## src/rtl/systolic_result_drain_if.sv

```systemverilog
// Stream bundle for systolic_result_drain: per-column C capture inputs and the
// word-serial valid/ready output. slave = drain side, master = producer/sink side.
interface systolic_result_drain_if #(
   parameter int N  = 4,
   parameter int DW = 32
);
   localparam int CW = (N > 1) ? $clog2(N) : 1;

   logic [N*DW-1:0] c_in;
   logic [N-1:0]    c_valid;
   logic [DW-1:0]   out_data;
   logic            out_valid;
   logic            out_ready;
   logic [CW-1:0]   out_col;
   logic            out_last;

   modport master (
      output c_in, c_valid, out_ready,
      input  out_data, out_valid, out_col, out_last
   );

   modport slave (
      input  c_in, c_valid, out_ready,
      output out_data, out_valid, out_col, out_last
   );
endinterface

```

## src/rtl/systolic_result_drain.sv

```systemverilog
// Bottom-row C collector: skewed column capture -> DEPTH-row FIFO -> word serializer.
// Optional SYS_DRAIN_FTZ_EN flushes exponent-zero float32 words to signed zero at capture.
module systolic_result_drain #(
   parameter int N     = 4,
   parameter int DW    = 32,
   parameter int DEPTH = 4
) (
   input  logic                       clk,
   input  logic                       rst,
   systolic_result_drain_if.slave     bus,
   input  logic                       clr_flags_i,
   output logic [$clog2(DEPTH+1)-1:0] rows_pending_o,
   output logic                       ovf_o,
   output logic                       col_err_o
);
   localparam int CW = (N > 1) ? $clog2(N) : 1;
   localparam int PW = $clog2(DEPTH);
   localparam int RW = $clog2(DEPTH + 1);

   localparam logic [0:0] S_IDLE = 1'b0;
   localparam logic [0:0] S_SEND = 1'b1;

   logic [N-1:0][DW-1:0] cap_q, cap_d;
   logic [N-1:0]         mask_q, mask_d;
   logic [N-1:0][DW-1:0] mem_q [DEPTH];
   logic [PW-1:0]        wr_ptr_q, wr_ptr_d, rd_ptr_q, rd_ptr_d;
   logic [RW-1:0]        count_q, count_d;
   logic [N-1:0][DW-1:0] sbuf_q, sbuf_d;
   logic [CW-1:0]        col_q, col_d;
   logic [0:0]           state_q, state_d;
   logic                 ovf_q, ovf_d, col_err_q, col_err_d;
   logic                 commit, fifo_full, fifo_empty, push, pop, last_beat, col_err_set;

   function automatic logic [DW-1:0] ftz(input logic [DW-1:0] w);
`ifdef SYS_DRAIN_FTZ_EN
      if (w[30:23] == 8'd0) return {w[DW-1], {(DW-1){1'b0}}};
      return w;
`else
      return w;
`endif
   endfunction

   // Capture side: a full mask is itself the commit cycle; strobes seen then seed the next row.
   always_comb begin
      commit      = &mask_q;
      fifo_full   = (count_q == RW'(DEPTH));
      fifo_empty  = (count_q == '0);
      push        = commit && !fifo_full;
      cap_d       = cap_q;
      for (int unsigned j = 0; j < N; j++) begin
         if (bus.c_valid[j]) cap_d[j] = ftz(bus.c_in[j*DW +: DW]);
      end
      mask_d      = commit ? bus.c_valid : (mask_q | bus.c_valid);
      col_err_set = !commit && (|(mask_q & bus.c_valid));
      col_err_d   = col_err_set ? 1'b1 : (clr_flags_i ? 1'b0 : col_err_q);
      ovf_d       = (commit && fifo_full) ? 1'b1 : (clr_flags_i ? 1'b0 : ovf_q);
   end

   // Serializer: the final accepted beat reloads straight from the FIFO so rows stream without a bubble.
   always_comb begin
      last_beat = (col_q == CW'(N - 1));
      pop       = 1'b0;
      state_d   = state_q;
      col_d     = col_q;
      sbuf_d    = sbuf_q;
      case (state_q)
         S_IDLE: begin
            if (!fifo_empty) begin
               pop     = 1'b1;
               sbuf_d  = mem_q[rd_ptr_q];
               col_d   = '0;
               state_d = S_SEND;
            end
         end
         S_SEND: begin
            if (bus.out_ready) begin
               if (!last_beat) begin
                  col_d = col_q + CW'(1);
               end else if (!fifo_empty) begin
                  pop    = 1'b1;
                  sbuf_d = mem_q[rd_ptr_q];
                  col_d  = '0;
               end else begin
                  col_d   = '0;
                  state_d = S_IDLE;
               end
            end
         end
         default: state_d = S_IDLE;
      endcase
      wr_ptr_d = wr_ptr_q + PW'(push);
      rd_ptr_d = rd_ptr_q + PW'(pop);
      count_d  = count_q + RW'(push) - RW'(pop);
   end

   always_ff @(posedge clk) begin
      if (rst) begin
         cap_q     <= '0;
         mask_q    <= '0;
         wr_ptr_q  <= '0;
         rd_ptr_q  <= '0;
         count_q   <= '0;
         sbuf_q    <= '0;
         col_q     <= '0;
         state_q   <= S_IDLE;
         ovf_q     <= 1'b0;
         col_err_q <= 1'b0;
      end else begin
         cap_q     <= cap_d;
         mask_q    <= mask_d;
         wr_ptr_q  <= wr_ptr_d;
         rd_ptr_q  <= rd_ptr_d;
         count_q   <= count_d;
         sbuf_q    <= sbuf_d;
         col_q     <= col_d;
         state_q   <= state_d;
         ovf_q     <= ovf_d;
         col_err_q <= col_err_d;
      end
   end

   always_ff @(posedge clk) begin
      if (push) mem_q[wr_ptr_q] <= cap_q;
   end

   always_comb begin
      bus.out_valid  = (state_q == S_SEND);
      bus.out_data   = (state_q == S_SEND) ? sbuf_q[col_q] : '0;
      bus.out_col    = (state_q == S_SEND) ? col_q : '0;
      bus.out_last   = (state_q == S_SEND) && last_beat;
      rows_pending_o = count_q;
      ovf_o          = ovf_q;
      col_err_o      = col_err_q;
   end
endmodule
```

## src/flat_wrapper.sv

```systemverilog
// flat-port wrapper written by rule: the top's interface ports become plain ports
module systolic_result_drain_flat 
#(
   parameter int N     = 4,
   parameter int DW    = 32,
   parameter int DEPTH = 4
)
  (clk, rst, clr_flags_i, rows_pending_o, ovf_o, col_err_o, bus_c_in, bus_c_valid, bus_out_ready, bus_out_data, bus_out_valid, bus_out_col, bus_out_last);
  systolic_result_drain_if #(.N(N), .DW(DW)) bus_i ();
  input  logic clk;
  input  logic rst;
  input  logic clr_flags_i;
  output logic [$clog2(DEPTH+1)-1:0] rows_pending_o;
  output logic ovf_o;
  output logic col_err_o;
  input wire logic [$bits(bus_i.c_in)-1:0] bus_c_in;
  input wire logic [$bits(bus_i.c_valid)-1:0] bus_c_valid;
  input wire logic [$bits(bus_i.out_ready)-1:0] bus_out_ready;
  output wire logic [$bits(bus_i.out_data)-1:0] bus_out_data;
  output wire logic [$bits(bus_i.out_valid)-1:0] bus_out_valid;
  output wire logic [$bits(bus_i.out_col)-1:0] bus_out_col;
  output wire logic [$bits(bus_i.out_last)-1:0] bus_out_last;
  assign bus_i.c_in = bus_c_in;
  assign bus_i.c_valid = bus_c_valid;
  assign bus_i.out_ready = bus_out_ready;
  assign bus_out_data = bus_i.out_data;
  assign bus_out_valid = bus_i.out_valid;
  assign bus_out_col = bus_i.out_col;
  assign bus_out_last = bus_i.out_last;
  systolic_result_drain #(.N(N), .DW(DW), .DEPTH(DEPTH)) u_core (.clk(clk), .rst(rst), .bus(bus_i), .clr_flags_i(clr_flags_i), .rows_pending_o(rows_pending_o), .ovf_o(ovf_o), .col_err_o(col_err_o));
endmodule
```

## config.mk

```make
export PLATFORM = asap7
export DESIGN_NAME = systolic_result_drain_flat
export DESIGN_NICKNAME = d
export VERILOG_FILES = /design/src/rtl/systolic_result_drain_if.sv /design/src/rtl/systolic_result_drain.sv /design/src/flat_wrapper.sv
export SDC_FILE = /design/constraint.sdc
export NUM_CORES = 1
export LEC_CHECK = 0
export BUFFER_PORTS_ARGS = -buffer_cell BUFx2_ASAP7_75t_R
export CORE_MARGIN = 1
export CORE_UTILIZATION = 40
export CORNER = WC
export DETAILED_ROUTE_END_ITERATION = 10
export HOLD_SLACK_MARGIN = 2.0
export SYNTH_ARGS = -nofsm -noshare
export SYNTH_HDL_FRONTEND = slang
export SYNTH_SLANG_ARGS = --single-unit
```

## constraint.sdc

```tcl
# times in ps, capacitances in fF
create_clock -name clk -period 1220 [get_ports clk]
set_input_delay 122 -clock clk [delete_from_list [all_inputs] [get_ports clk]]
set_output_delay 122 -clock clk [all_outputs]
set_load 0.5 [all_outputs]
```

==> results.toml, run 1 <==
[logic_synthesis]
synth-seq-cells = 784
synth_top_area_cell = "DFFHQNx1"
synth.net_count = 3963
syn_area_sq_um = 518
synth_top_area_frac = 0.441
ys_seq_area_frac = 0.441
synthArstFlopShare = 0
synth.area.top_cells = "DFFHQNx1 (44%), AOI21x1 (11%), OA211x2 (9.2%), AND2x2 (6.7%), NAND2x1 (6.2%)"
syn_inst = 3827
ys.warnings.count = 1
avgSynthCellArea_sq_um = 0.135
ys.flop_type = "DFFHQNx1"
synth.distinct_cells = 32

[finish]
fin_util = 0.414
fin_area_sq_um = 530
diodes = 0
nets = 3760
final_common_cell = "DFFHQNx1"
mostFrequentLayoutCells = "DFFHQNx1 (780), AOI21x1 (510), OA211x2 (409)"
drive_above_1_share = 0.324
fill_cells = 6165
syn_to_final_growth_pct = 2.36

[timing]
rsz0062_at_grt = "no"
post-route-period-util = 0.661
max_slew_margin = 0.0391
max_slew.worst_pin.slew_ps = 307
tns_ps = 0
setup_violations = 0
fmaxAchievable_mhz = 1240
finalHoldViolCount = 0
report.final.slew_viol_count = 0
period_minus_slack_ps = 806
fin_skew_ps = 18.0

[clocking]
worstSkewPairLatency_ps = 153
cts-buffers-inserted = 46
clock_sinks = 784
clockRootBuffer = "BUFx8"
cts_max_path_buffers = 3
cts_tree = "done"
htree_levels = 2
clkTransAtPathRegs_ps = 25

[placement]
globalplace.congestion = 0.593
io_buffer_count = 176
dpl.hpwl_um = 7620
post_dp_cell_area_sq_um = 509

[worst_setup_path]
worstSetupStartpoint = "u_core.col_q[0]"
cp-start-kind = "flop"
worstReg2RegEnd = "u_core.sbuf_q[74]"
crit_type = "reg2reg"
r2r_start = "u_core.col_q[0]"
cp.required_ps = 1351
path_cells = "INVx3 -> AO31x2 -> AND2x2 -> BUFx3 -> OA211x2 -> AOI211x1"
cp-endpoint = "u_core.sbuf_q[74]"
ff2ff_path_depth = 6
rrSetupSlack_ps = 414
cpMaxStageDelayCell = "DFFHQNx3"
crit_arrival_ps = 937
cp_slowest_stage_delay_ps = 175
cp-end-kind = "flop"
crit_fanout = 56

[status]
outcome = "finished, final reports clean"

[global_routing]
grt_start_max_net_pins = 99
grt_pass1_wl_um = 17800
grt_usage = 0.0987
grt_pass1_vias = 28800
overflow = 0

[worst_hold_path]
min_path_type = "in2reg"

[power_and_ir_drop]
p_leak_nw = 6980
powerDensity_nw_per_um2 = 2410
totalPowerFinal_mw = 1.28
comb_power_share = 0.092
p_switching_uw = 297
switching_share = 0.232
power_frac_seq = 0.544
vdd_drop_max_mv = 0.948
power.internal_uw = 976
p_clk_frac = 0.364

[detailed_routing]
ant_nets = 0
drc = 0
vias_per_cell = 8.19
routed-via-count = 32679
drtIter0Drc = 819
routedWlPerCell_um = 3.05
wl_m2_um = 5110
first_pass_iters = 6
dr_wl_m4_um = 944
dr_wl_m3_um = 5830
wirelength_um = 12200

[die]
die_w_um = 38.0
initial_core_util = 0.405
rows = 132
dieArea_sq_um = 1440
die_height_um = 38.0
io_pins = 177
core-area_sq_um = 1280

[run]
drv_cap = 0
==> cell usage after synthesis (2+ instances only) <==
cell and n:
AND3x1 257, BUFx4f 22, OA21x2 21, AO32x1 2, AO33x2 20, NOR2x1 5, DFFHQNx1 784, AOI21x1 510
AND2x2 395, BUFx3 26, AO22x1 2, INVx1 278, AO21x1 113, XNOR2x2 4, OR3x1 29, BUFx2 433
OR4x1 2, NAND2x1 369, BUFx6f 4, NOR3x2 2, OR2x2 2, AOI211x1 129, OA211x2 409
==> power groups by stage <==
stage                     clock network [mW]  registers (mW)  logic [mW]
after global routing                   0.488           0.699       0.125
after global placement                     0           0.717       0.117
after floorplan                            0           0.710       0.110
after CTS                              0.470           0.697       0.118
final                                  0.466           0.697       0.118
after detailed placement                   0           0.717       0.118
==> cells by family after synthesis <==
kind of cell	Yosys count	synth area share
simple gates	1063	0.181
compound gates	1211	0.282
xor+xnor	5	0.00155
buf+inv	764	0.0950
flops	784	0.441
==> routing by layer <==
layer / vias up / GRT usage / share of wire
M7: - / 0 / 0
M6: 0 / 0 / 0
M5: 0 / 0.0160 / 0.023
M4: 209 / 0.0247 / 0.078
M3: 1480 / 0.197 / 0.48
M2: 18534 / 0.243 / 0.42
M1: 12456 / - / -
==> layout make-up <==
type                            instances  area, sq um  area share
Clock buffer                           71         18.2      0.0343
Clock inverter                         12         1.65     0.00311
Inverter                              279         12.5      0.0236
Multi-Input combinational cell       2279          240       0.453
Sequential cell                       784          229       0.431
Tap cell                              331         9.65      0.0182
Timing Repair Buffer                  234         19.3      0.0365
==> registers in the layout (all words and copies together) (netlist names) <==
register               cells
u_core.sbuf_q            128
u_core.mem_q             512
u_core.col_q               2
u_core.rows_pending_o      3
u_core.wr_ptr_q            2
u_core.mask_q              4
u_core.cap_q             128
u_core.col_err_o           1
u_core.ovf_o               1
u_core.bus.out_valid       1
u_core.rd_ptr_q            2
==> through the flow <==
step	setup WS [ps]	cells	hold WS, ps
3_3_place_gp	459	3900	76.2
2_1_floorplan	767	3827	74.4
4_1_cts	429	3984	4.74
6_report	414	3990	17.7
5_1_grt	399	3990	2.30
3_5_place_dp	450	3900	77.0
==> critical path: cells and delay by family, from the launching register on <==
family                 cells  cell delay (ps)
flip-flops                 1              175
AO/OA/AOI/OAI              3              187
AND/OR/NAND/NOR            1              106
buffers and inverters      2              256
==> how the worst min path moves through the flow <==
stage                                     from                    to  slack (ps)  cells after the start
after detailed placement   u_core.mem_q[2][45]   u_core.mem_q[2][45]          77                      1
after global placement      u_core.mem_q[2][0]    u_core.mem_q[2][0]          76                      1
final                             bus_c_in[36]      u_core.cap_q[36]          18                      2
after CTS                         bus_c_in[34]      u_core.cap_q[34]           5                      2
after global routing              bus_c_in[36]      u_core.cap_q[36]           2                      2
after floorplan           u_core.mem_q[2][100]  u_core.mem_q[2][100]          74                      1
==> timing repair <==
item | in CTS | in global routing
setup buffers | 0 | 0
hold endpoints to repair | 1 | 4
resized for setup | 0 | 0
hold buffers | 1 | 4
endpoints found under the setup margin | 0 | 0
(Power assumes the default switching activity.)
==> run 2, diff against run 1 <==
Settings changed: ABC_AREA set to 1.
Clock period 1220 ps to 730 ps, I/O delays scaled along.
==> run 2 against run 1 <==
Compared with the run above: first-iteration DRC count is 6.6% higher; hold slack worse by 2.0 ps; routed wire length down 0.26%.
==> results.toml, run 2 <==
[worst_setup_path]
worstReg2RegEnd = "u_core.mem_q[0][83]"
r2r_start = "u_core.mask_q[3]"
cp-start-kind = "flop"
crit_type = "reg2out"
crit_fanout = 34
rrSetupSlack_ps = 162
cp.required_ps = 657
crit_arrival_ps = 607
ff2ff_path_depth = 7
cp-end-kind = "output port"

[timing]
fin_skew_ps = 14.6
tns_ps = 0
period_minus_slack_ps = 680
max_slew.worst_pin.slew_ps = 270
post-route-period-util = 0.932
rsz0062_at_grt = "no"
report.final.slew_viol_count = 0
finalHoldViolCount = 0
fmaxAchievable_mhz = 1470
layout_setup_ws_ps = 49.6
setup_violations = 0
max_slew_margin = 0.155

[finish]
fin_cells = 4395
final_common_cell = "NAND2x1"
syn_to_final_growth_pct = 5.21
diodes = 0
mostFrequentLayoutCells = "NAND2x1 (796), DFFHQNx1 (779), BUFx2 (513)"
fin_util = 0.423
drive_above_1_share = 0.328
largestRegisters = "u_core.mem_q: 512 flops, u_core.cap_q: 128 flops, u_core.sbuf_q: 128 flops"
nets = 4165
top_register = "u_core.mem_q"
largest_reg_flops = 512

[detailed_routing]
routedWlPerCell_um = 2.76
ant_nets = 0
first_pass_iters = 4
vias_per_cell = 7.80
drc = 0
drtIter0Drc = 873
routed-via-count = 34269
wirelength_um = 12100

[die]
io_pins = 177
dieArea_sq_um = 1450
die_height_um = 38.1
die_w_um = 38.1
rows = 133
initial_core_util = 0.402
core-area_sq_um = 1290

[power_and_ir_drop]
vdd_drop_max_mv = 2.74
powerDensity_nw_per_um2 = 5480
p_leak_nw = 6850

[global_routing]
grt_start_max_net_pins = 79
grt_pass1_vias = 29837
grt_usage = 0.0978
overflow = 0
grt_pass1_wl_um = 17700

[placement]
dpl.hpwl_um = 7760
globalplace.congestion = 0.581
pre_cts_ws_ps = 178
placedCellCount = 4018
io_buffer_count = 176

[clocking]
cts-buffers-inserted = 46
post_cts_resized = 0
clockRootBuffer = "BUFx8"
cts_tree = "done"
cts_max_path_buffers = 3
htree_levels = 2
worstSkewPairLatency_ps = 149
clkTransAtPathRegs_ps = 24
clock_sinks = 784

[logic_synthesis]
synth.most_common_cell = "NAND2x1"
yosys-top-cells-count = "NAND2x1 (796), DFFHQNx1 (784), BUFx2 (527), OA21x2 (472), AO21x1 (401)"
ys_seq_area_frac = 0.439
avgSynthCellArea_sq_um = 0.130
synth-seq-cells = 784
ys.warnings.count = 1
synth_top_area_cell = "DFFHQNx1"
ys.flop_type = "DFFHQNx1"
synth.distinct_cells = 27
synthArstFlopShare = 0
synth.net_count = 4152
synth.area.top_cells = "DFFHQNx1 (44%), NAND2x1 (13%), OA21x2 (9.3%), BUFx2 (7.4%), AO21x1 (6.7%)"
syn_inst = 4016
syn_area_sq_um = 520
synth_top_area_frac = 0.439

[worst_hold_path]
min_path_type = "in2reg"
min_from = "bus_c_in[18]"
whs_path_depth = 4
worstHoldEndpoint = "u_core.cap_q[18]"

[run]
drv_cap = 0

[status]
outcome = "finished, final reports clean"
==> run 2: changes by cell type after synthesis, sizes merged, moves of 27 or more <==
cell / delta
AOI21: -493
OA21: +451
NAND2: +431
AND2: -391
AO21: +287
AND3: -249
OA211: -227
OAI21: +219
AO32: +146
NOR2: +138
AOI211: -129
BUF: +118
INV: -52
OR3: -27
==> run 2: per-layer routing <==
layer,routed length [um],GRT usage,share of wire
M6,0,0,0
M3,5600,0.188,0.46
M4,833,0.0191,0.069
M5,287,0.0163,0.024
M2,5410,0.255,0.45
M7,0,0,0
==> run 2: worst max-delay path by stage <==
stage | from | endpoint | slack (ps) | cells past startpoint
detailed placement | u_core.mask_q[3] | u_core.mem_q[0][1] | 178 | 7
global placement | u_core.mask_q[3] | u_core.mem_q[0][10] | 182 | 7
floorplan | u_core.col_q[1] | u_core.sbuf_q[30] | 294 | 8
global route | u_core.col_q[0] | bus_out_data[0] | 18 | 5
finish | u_core.col_q[0] | bus_out_data[0] | 50 | 5
CTS | u_core.col_q[0] | bus_out_data[0] | 39 | 5
==> run 2: area by class of cell <==
| cell class | instances | area [sq um] |
|---|---|---|
| Sequential cell | 784 | 229 |
| Inverter | 227 | 10.4 |
| Clock buffer | 73 | 18.7 |
| Timing Repair Buffer | 568 | 44.7 |
| Tap cell | 333 | 9.71 |
| Clock inverter | 8 | 0.875 |
| Multi-Input combinational cell | 2402 | 234 |
| Fill cell | 6378 | 746 |
==> run 2: through the flow <==
step	hold WS (ps)	area, sq um	power (mW)
2_1_floorplan	64.3	520	2.14
3_3_place_gp	96.8	506	2.22
3_5_place_dp	96.9	506	2.22
4_1_cts	2.05	545	3.00
5_1_grt	2.19	547	3.08
6_report	15.8	547	3.00
==> run 2: worst max-delay path, stage by stage, from the launching register on <==
cell and delay, ps:
DFFHQNx3 120, INVx3 85, BUFx2 95, NAND2x1 40
AO32x1 71, BUFx2 42
==> run 2: kinds of logic after synthesis <==
kind of cell | Yosys count | share of synthesized area
AOI/OAI and AO/OA | 1442 | 0.288
and+or+nand+nor | 959 | 0.162
buffers and inverters | 830 | 0.110
DFF | 784 | 0.439
xor gates and xnor gates | 1 | 0.000308
==> run 2: what timing repair did <==
item,CTS,global route
setup buffers,0,0
hold buffers,276,18
hold endpoints to repair,133,18
endpoints found under the setup margin,0,0
==> run 2: where the power goes <==
part           internal, mW  total [mW]  switching [mW]
Clock                 0.421       0.780           0.359
Sequential             1.22        1.32           0.101
Combinational         0.421       0.898           0.473
